File: src/rtl/mem_arbiter.sv
// Two-requester memory port arbiter for the RV32I core. It shares one downstream port between
// instruction fetch and data access, uses round-robin for ties and has a watchdog for hung transactions.
module mem_arbiter #(
    parameter int unsigned TIMEOUT_CYCLES = 1024,
    parameter int unsigned CNT_WIDTH      = 16
) (
    input  logic        clk,
    input  logic        rst,
    input  logic        i_read,
    input  logic [31:0] i_address,
    output logic [31:0] i_rdata,
    output logic        i_resp,
    input  logic        d_read,
    input  logic        d_write,
    input  logic [3:0]  d_byte_enable,
    input  logic [31:0] d_address,
    input  logic [31:0] d_wdata,
    output logic [31:0] d_rdata,
    output logic        d_resp,
    output logic        mem_read,
    output logic        mem_write,
    output logic [3:0]  mem_byte_enable,
    output logic [31:0] mem_address,
    output logic [31:0] mem_wdata,
    input  logic        mem_resp,
    input  logic [31:0] mem_rdata,
    output logic        busy,
    output logic        timeout_err
);

    typedef enum logic [1:0] {
        IDLE    = 2'b00,
        SERVE_I = 2'b01,
        SERVE_D = 2'b10
    } state_t;

    localparam logic [CNT_WIDTH-1:0] TMO_LIMIT = TIMEOUT_CYCLES[CNT_WIDTH-1:0];
    localparam logic [CNT_WIDTH-1:0] CNT_ONE   = {{(CNT_WIDTH-1){1'b0}}, 1'b1};
    localparam logic                 WDG_EN    = (TIMEOUT_CYCLES != 32'd0);

    state_t               state_r;
    state_t               state_s;
    logic                 last_d_r;
    logic [CNT_WIDTH-1:0] cnt_r;
    logic                 timeout_r;
    logic                 mem_read_r;
    logic                 mem_write_r;
    logic [3:0]           mem_be_r;
    logic [31:0]          mem_addr_r;
    logic [31:0]          mem_wdata_r;
    logic                 d_req_s;
    logic                 grant_i_s;
    logic                 grant_d_s;
    logic                 done_s;
    logic                 serving_s;
    logic                 stall_s;

    // Arbitration and next-state decode
    always_comb begin
        state_s   = state_r;
        grant_i_s = 1'b0;
        grant_d_s = 1'b0;
        done_s    = 1'b0;
        serving_s = 1'b0;
        d_req_s   = d_read | d_write;
        case (state_r)
            IDLE: begin
                // On a tie, D wins unless D was the side served last.
                if (d_req_s && (!i_read || !last_d_r)) begin
                    grant_d_s = 1'b1;
                    state_s   = SERVE_D;
                end else if (i_read) begin
                    grant_i_s = 1'b1;
                    state_s   = SERVE_I;
                end else begin
                    state_s = IDLE;
                end
            end
            SERVE_I, SERVE_D: begin
                serving_s = 1'b1;
                if (mem_resp) begin
                    done_s  = 1'b1;
                    state_s = IDLE;
                end else begin
                    state_s = state_r;
                end
            end
            default: begin
                done_s  = 1'b1;
                state_s = IDLE;
            end
        endcase
        stall_s = serving_s & ~mem_resp;
    end

    // State register
    always_ff @(posedge clk or negedge rst) begin
        if (!rst) begin
            state_r <= IDLE;
        end else begin
            state_r <= state_s;
        end
    end

    // Downstream request latch, held for the whole transaction
    always_ff @(posedge clk or negedge rst) begin
        if (!rst) begin
            mem_read_r  <= 1'b0;
            mem_write_r <= 1'b0;
            mem_be_r    <= 4'b0000;
            mem_addr_r  <= 32'h0000_0000;
            mem_wdata_r <= 32'h0000_0000;
            last_d_r    <= 1'b0;
        end else if (grant_i_s) begin
            mem_read_r  <= 1'b1;
            mem_write_r <= 1'b0;
            mem_be_r    <= 4'b0000;
            mem_addr_r  <= i_address;
            mem_wdata_r <= 32'h0000_0000;
            last_d_r    <= 1'b0;
        end else if (grant_d_s) begin
            // A simultaneous read+write request is issued as a write.
            mem_read_r  <= ~d_write;
            mem_write_r <= d_write;
            mem_be_r    <= d_byte_enable;
            mem_addr_r  <= d_address;
            mem_wdata_r <= d_wdata;
            last_d_r    <= 1'b1;
        end else if (done_s) begin
            mem_read_r  <= 1'b0;
            mem_write_r <= 1'b0;
        end else begin
            mem_read_r  <= mem_read_r;
            mem_write_r <= mem_write_r;
        end
    end

    // Watchdog: counts stalled cycles, saturates at the limit, flag is sticky until reset
    always_ff @(posedge clk or negedge rst) begin
        if (!rst) begin
            cnt_r     <= {CNT_WIDTH{1'b0}};
            timeout_r <= 1'b0;
        end else begin
            if (grant_i_s || grant_d_s) begin
                cnt_r <= {CNT_WIDTH{1'b0}};
            end else if (stall_s && (cnt_r != TMO_LIMIT)) begin
                cnt_r <= cnt_r + CNT_ONE;
            end else begin
                cnt_r <= cnt_r;
            end
            if (WDG_EN && stall_s && (cnt_r == (TMO_LIMIT - CNT_ONE))) begin
                timeout_r <= 1'b1;
            end else begin
                timeout_r <= timeout_r;
            end
        end
    end

    // Responses pass straight through to the granted side only
    assign i_resp          = (state_r == SERVE_I) & mem_resp;
    assign d_resp          = (state_r == SERVE_D) & mem_resp;
    assign i_rdata         = i_resp ? mem_rdata : 32'h0000_0000;
    assign d_rdata         = d_resp ? mem_rdata : 32'h0000_0000;
    assign busy            = serving_s;
    assign timeout_err     = timeout_r;
    assign mem_read        = mem_read_r;
    assign mem_write       = mem_write_r;
    assign mem_byte_enable = mem_be_r;
    assign mem_address     = mem_addr_r;
    assign mem_wdata       = mem_wdata_r;

endmodule

File: config.mk
export PLATFORM = asap7
export DESIGN_NAME = mem_arbiter
export DESIGN_NICKNAME = d
export VERILOG_FILES = /design/src/rtl/mem_arbiter.sv
export SDC_FILE = /design/constraint.sdc
export NUM_CORES = 1
export LEC_CHECK = 0
export ABC_AREA = 1
export CAP_MARGIN = 20
export CORE_MARGIN = 3
export CORE_UTILIZATION = 50
export CORNER = BC
export CTS_BUF_LIST = BUFx8_ASAP7_75t_R BUFx16f_ASAP7_75t_R
export DETAILED_ROUTE_END_ITERATION = 6
export DONT_BUFFER_PORTS = 1
export PLACE_DENSITY = 0.78
export SLEW_MARGIN = 20
export SYNTH_ARGS = -nofsm -noshare
export SYNTH_HDL_FRONTEND = slang
export SYNTH_SLANG_ARGS = --single-unit
File: constraint.sdc
# times in ps, capacitances in fF
create_clock -name clk -period 180 [get_ports clk]
set_input_delay 27 -clock clk [delete_from_list [all_inputs] [get_ports clk]]
set_output_delay 27 -clock clk [all_outputs]
set_load 5 [all_outputs]
After elaboration in Yosys (flattened, before gate mapping)
Cells that the tools add are included.
{"block": "totals", "register_bits": 90, "latchBits": 0, "ram_bits": 0, "mem_bits_ro": 0, "input_bits": 138, "output_inout_bits": 138, "wordCells": 62, "mem_count": 0}
{"block": "classes", "n_addsub": 1, "multipliers": 0, "n_div": 0, "order_cmp": 0, "eq_ne": 5, "shifts": 0, "mux": 29, "bitwise_logic": 6, "reduce_logical": 12}
{"op": "32-bit 2-to-1 mux", "n": 6}
{"op": "16-bit 2-to-1 mux", "n": 2}
{"op": "16-bit by 1-bit adder with 16-bit output, second input constant", "n": 1}
{"op": "16-bit by 10-bit equality test with 1-bit output, second input constant", "n": 1}
{"op": "16-bit by 11-bit != test with 1-bit output, second input constant", "n": 1}
{"op": "1-bit 2-to-1 mux", "n": 15}
{"op": "4-bit 2-to-1 mux", "n": 2}
{"op": "2-bit 2-to-1 mux", "n": 2}
{"op": "2-bit one-hot mux with 2 select lines", "n": 1}
{"op": "2-bit nonzero test", "n": 2}
{"op": "1-bit bitwise AND", "n": 3}
{"op": "1-bit logical AND", "n": 3}
{"op": "3-bit nonzero test", "n": 1}
{"op": "2-bit by 1-bit equality test with 1-bit output, second input constant", "n": 1}
{"op": "2-bit equality test, second input constant", "n": 1}
{"op": "1-bit zero test", "n": 2}
{"op": "2-bit zero test", "n": 1}
{"op": "1-bit logical OR", "n": 2}
{"op": "2-bit != test, second input constant", "n": 1}
{"op": "1-bit inverter", "n": 2}
{"op": "1-bit one-hot mux with 2 select lines", "n": 1}
{"op": "2-bit OR reduction", "n": 1}
{"op": "1-bit bitwise OR", "n": 1}

Logic depth before layout (Yosys ltp)
{"block": "depth", "depth_word": 7, "depth_mapped": 9, "depth_no_buf": 8}

Worst setup path before layout
OpenSTA, ideal clock, no wires.
{"block": "synth_path", "kind": "register to register", "start": "reg cnt_r[0]", "end": "reg cnt_r[12]", "arrival_ps": 172.8, "required_ps": 165.2, "slack_ps": -7.7, "path_stages_with_launch": 9, "n_path_buf": 0, "synth_period_minus_slack_ps": 187.7, "cell_sequence": "DFFASRHQNx1 NOR2x1 NAND2x1 NOR2x1 NAND2x1 NOR2x1 INVx1 OAI21x1 NOR2x1"}
{"block": "synth_via", "elab_chain_cells": 3}
{"element": "start: declaration", "line_no": "44", "source": "logic [CNT_WIDTH-1:0] cnt_r;"}
{"element": "start signal: assignment", "line_no": "141", "source": "cnt_r <= {CNT_WIDTH{1'b0}};"}
{"element": "start signal: assignment", "line_no": "145", "source": "cnt_r <= {CNT_WIDTH{1'b0}};"}
{"element": "start signal: assignment", "line_no": "147", "source": "cnt_r <= cnt_r + CNT_ONE;"}
{"element": "16-bit by 1-bit adder with 16-bit output / 16-bit by 11-bit != test with 1-bit output (equally long branches)", "line_no": "147, 146"}
{"element": "16-bit 2-to-1 mux / 1-bit logical AND (equally long branches)", "line_no": "146", "source": "end else if (stall_s && (cnt_r != TMO_LIMIT)) begin"}
{"element": "16-bit 2-to-1 mux / 2-bit nonzero test (equally long branches)"}
Several ways; a longest one is shown, not always the timed one. The select of a mux whose other input is x is not followed.
A chain may end at the register's enable or synchronous reset.

Final worst setup path
{"block": "layout_path", "start": "reg state_r[1]", "end": "out i_rdata[29]"}
{"block": "layout_via", "elab_chain_cells": 3}
{"element": "start: declaration", "line_no": "41", "source": "state_t state_r;"}
{"element": "start signal: assignment", "line_no": "101", "source": "state_r <= state_s;"}
{"element": "2-bit by 1-bit equality test with 1-bit output", "line_no": "160", "source": "assign i_resp = (state_r == SERVE_I) & mem_resp;"}
{"element": "1-bit bitwise AND", "line_no": "160"}
{"element": "32-bit 2-to-1 mux", "line_no": "162", "source": "assign i_rdata = i_resp ? mem_rdata : 32'h0000_0000;"}
{"element": "end: declaration", "line_no": "11", "source": "output logic [31:0] i_rdata,"}
Every way passes these cells.

==> flow_summary.json <==
{
  "crit_top_cell": "BUFx6f",
  "clock-sinks": 90,
  "place_ws_ps": -1.35,
  "drt_iter0_drc": 129,
  "clk_pin_slew_worst_paths_ps": 16,
  "firstDrtPassIters": 4,
  "layout_commonest_cell": "BUFx2",
  "antenna_cells": 0,
  "required_ps": 153,
  "synthAdderAreaFrac_pct": 0,
  "ctsLongestPathBuffers": 2,
  "drc": 0,
  "total_power_mw": 4.93,
  "critical_path.top_delay_family": "buffers and inverters",
  "cts_made_buffers": 9,
  "cpMaxStageDelayCell": "DFFASRHQNx1",
  "synthSimpleGateAreaFrac_pct": 19.1,
  "slew_viol_final": 0,
  "cap_violations": 0,
  "n_fill_cell": 508,
  "synth_xor_xnor_area_share_pct": 0.217,
  "fin_util_pct": 78.8,
  "cp_data_arrival_time_ps": 181,
  "core_sq_um": 144,
  "row_count": 44,
  "yosys_warnings": 1,
  "final_nets": 1040,
  "syn_area_per_cell_sq_um": 0.139,
  "synth_top_area_share_pct": 46.2,
  "route.vias.total": 6926,
  "dieArea_sq_um": 330,
  "grt_max_degree": 91,
  "worst_pin_slew_ps": 147,
  "die_x_microns": 18.2,
  "netlist_instances": 532,
  "wl_per_cell_microns": 3.00,
  "rsz0062_at_grt": "true",
  "min_path_type": "in -> async",
  "irDropWorstVdd_v": 0.0126,
  "endpoint_kind": "primary output",
  "start_util_pct": 51.4,
  "slew_headroom_pct": 54.1,
  "vias_per_cell": 6.96,
  "drive_above_1_share_pct": 47.4,
  "synth-seq-cells": 90,
  "max_freq_mhz": 4820,
  "synth_compound_area_share_pct": 24.1,
  "crit_path_start_kind": "flip-flop",
  "synth.cell_area_sq_um": 73.9,
  "insertion_delay_ps": 43,
  "path_class": "reg -> out",
  "yosysTopAreaCell": "DFFASRHQNx1",
  "total_leakage_power_nw": 64.1,
  "grt_overflow": 0,
  "setup_violations": 155,
  "synth_comb_area_leader": "compound AO/OA/AOI/OAI gates",
  "antenna_left": 0,
  "io_pins": 276,
  "gp_congestion": 0.574,
  "fin_skew_ps": 3.59,
  "final_cell_mix": "BUFx2 (191), INVx1 (104), DFFASRHQNx1 (90), TIEHIx1 (90), AND2x4 (64)",
  "status": "complete, but fails checks",
  "powerDensity_nw_per_um2": 43500,
  "finalHoldViolCount": 9,
  "place_area_sq_um": 83.4,
  "grt_pass1_vias": 5996,
  "grt_pass1_wl_microns": 3730,
  "design_area_sq_um": 113,
  "area_delta_synth_final_pct": 53.3,
  "finalCritPeriodShare_pct": 115,
  "max_stage_delay_ps": 44,
  "routed_wl_microns": 2990,
  "hold_slack_ps": -3.34,
  "port-buffer-count": 0,
  "die_height_microns": 18.2,
  "violations": "negative hold slack, negative setup slack",
  "synth-async-reset-ratio_pct": 100,
  "track_usage_pct": 9.26,
  "yosysSeqAreaShare_pct": 46.2,
  "cts_tree": "built",
  "dp_hpwl_microns": 1920,
  "path_max_fanout": 7,
  "fin_ws_ps": -27.6,
  "synth.distinct_cells": 25,
  "htreeDepth": 3,
  "yosys_most_used_dff": "DFFASRHQNx1",
  "path_cells": "BUFx3 > BUFx6f > AND3x4 > BUFx6f > AND2x4",
  "path_buf_inv": 3,
  "clock-root-buffer": "BUFx8",
  "period_minus_slack_ps": 208,
  "yosys-top-cells-area": "DFFASRHQNx1 (46%), OAI21x1 (8.8%), AND2x2 (7.6%)"
}
-- power by group --
part / internal [mW] / total [mW] / switching [mW]
Clock: 0.257 / 0.571 / 0.313
Combinational: 1.26 / 3.10 / 1.84
Sequential: 1.10 / 1.26 / 0.159
-- per-stage QoR --
| step | TNS [ps] | instances |
|---|---|---|
| detailed placement | -8.54 | 735 |
| global placement | 0 | 735 |
| CTS | -1544 | 918 |
| finish | -3284 | 995 |
| global route | -4075 | 995 |
| floorplan | -50.7 | 621 |
-- routing by layer --
metal  vias to the layer above  share of wire, %  GRT usage (%)  wire length [microns]
M2                        3567                25           16.1                    759
M7                           -                 0              0                      0
M6                           0             0.034              0                      1
M3                         871                42           15.8                   1250
M4                         151                26           10.6                    779
M1                        2333                 -              -                      -
M5                           4               6.5           3.83                    195
-- kinds of logic after synthesis --
| group | Yosys count |
|---|---|
| DFF | 90 |
| and+or+nand+nor | 158 |
| xor gates and xnor gates | 1 |
| other | 1 |
| buffers and inverters | 137 |
| AOI/OAI and AO/OA | 145 |
-- sequential cells by signal, indices dropped and copies added (netlist names) --
register and flops:
cnt_r 16, last_d_r 1, mem_address 32, mem_byte_enable 4
mem_read 1, mem_wdata 32, mem_write 1, state_r 2
timeout_err 1
-- synth_stat cells (4+ instances only) --
master       number
OAI21x1          56
BUFx2            15
NAND2x1          37
AO22x1           36
DFFASRHQNx1      90
AND3x1           18
INVx1           104
NOR2x1           34
AND2x2           64
AOI22x1          18
BUFx3             7
INVx2             4
OA21x2            9
AOI21x1          22
-- what timing repair did --
| action | CTS | global route |
|---|---|---|
| gates cloned | 6 | 19 |
| endpoints found under the hold margin | 160 | 18 |
| setup buffers | 7 | 22 |
| pin swaps | 22 | 36 |
| hold buffers | 154 | 36 |
| setup endpoints to repair | 85 | 153 |
-- final cells by class --
class | count | area (sq um) | area share (%)
clock buffers | 9 | 1.57 | 1.39
well taps | 88 | 2.57 | 2.27
multi-input cells | 304 | 37.0 | 32.7
clock inverters | 7 | 1.12 | 0.991
repair inverters | 2 | 0.131 | 0.116
tie cells | 90 | 3.94 | 3.47
inverters | 109 | 4.90 | 4.32
repair buffers | 296 | 27.9 | 24.6
flip-flops and latches | 90 | 34.1 | 30.1
-- path summary, 6_finish.rpt --
check / from / end / slack [ps] / depth (start not counted)
setup / recovery: state_r[1]$_DFFE_PN0P_ / i_rdata[29] / -28 / 5
hold / removal: rst / mem_wdata[3]$_DFFE_PN0P_ / -3 / 2
setup reg to reg: state_r[1]$_DFFE_PN0P_ / cnt_r[14]$_DFFE_PN0P_ / -24 / 10
hold reg to reg: timeout_err$_DFFE_PN0P_ / timeout_err$_DFFE_PN0P_ / 38 / 1
max in group asynchronous: rst / cnt_r[15]$_DFFE_PN0P_ / 132 / 2
min in group clk: d_write / mem_read$_DFFE_PN0P_ / 4 / 3
Power figures use the tool's default switching activity.
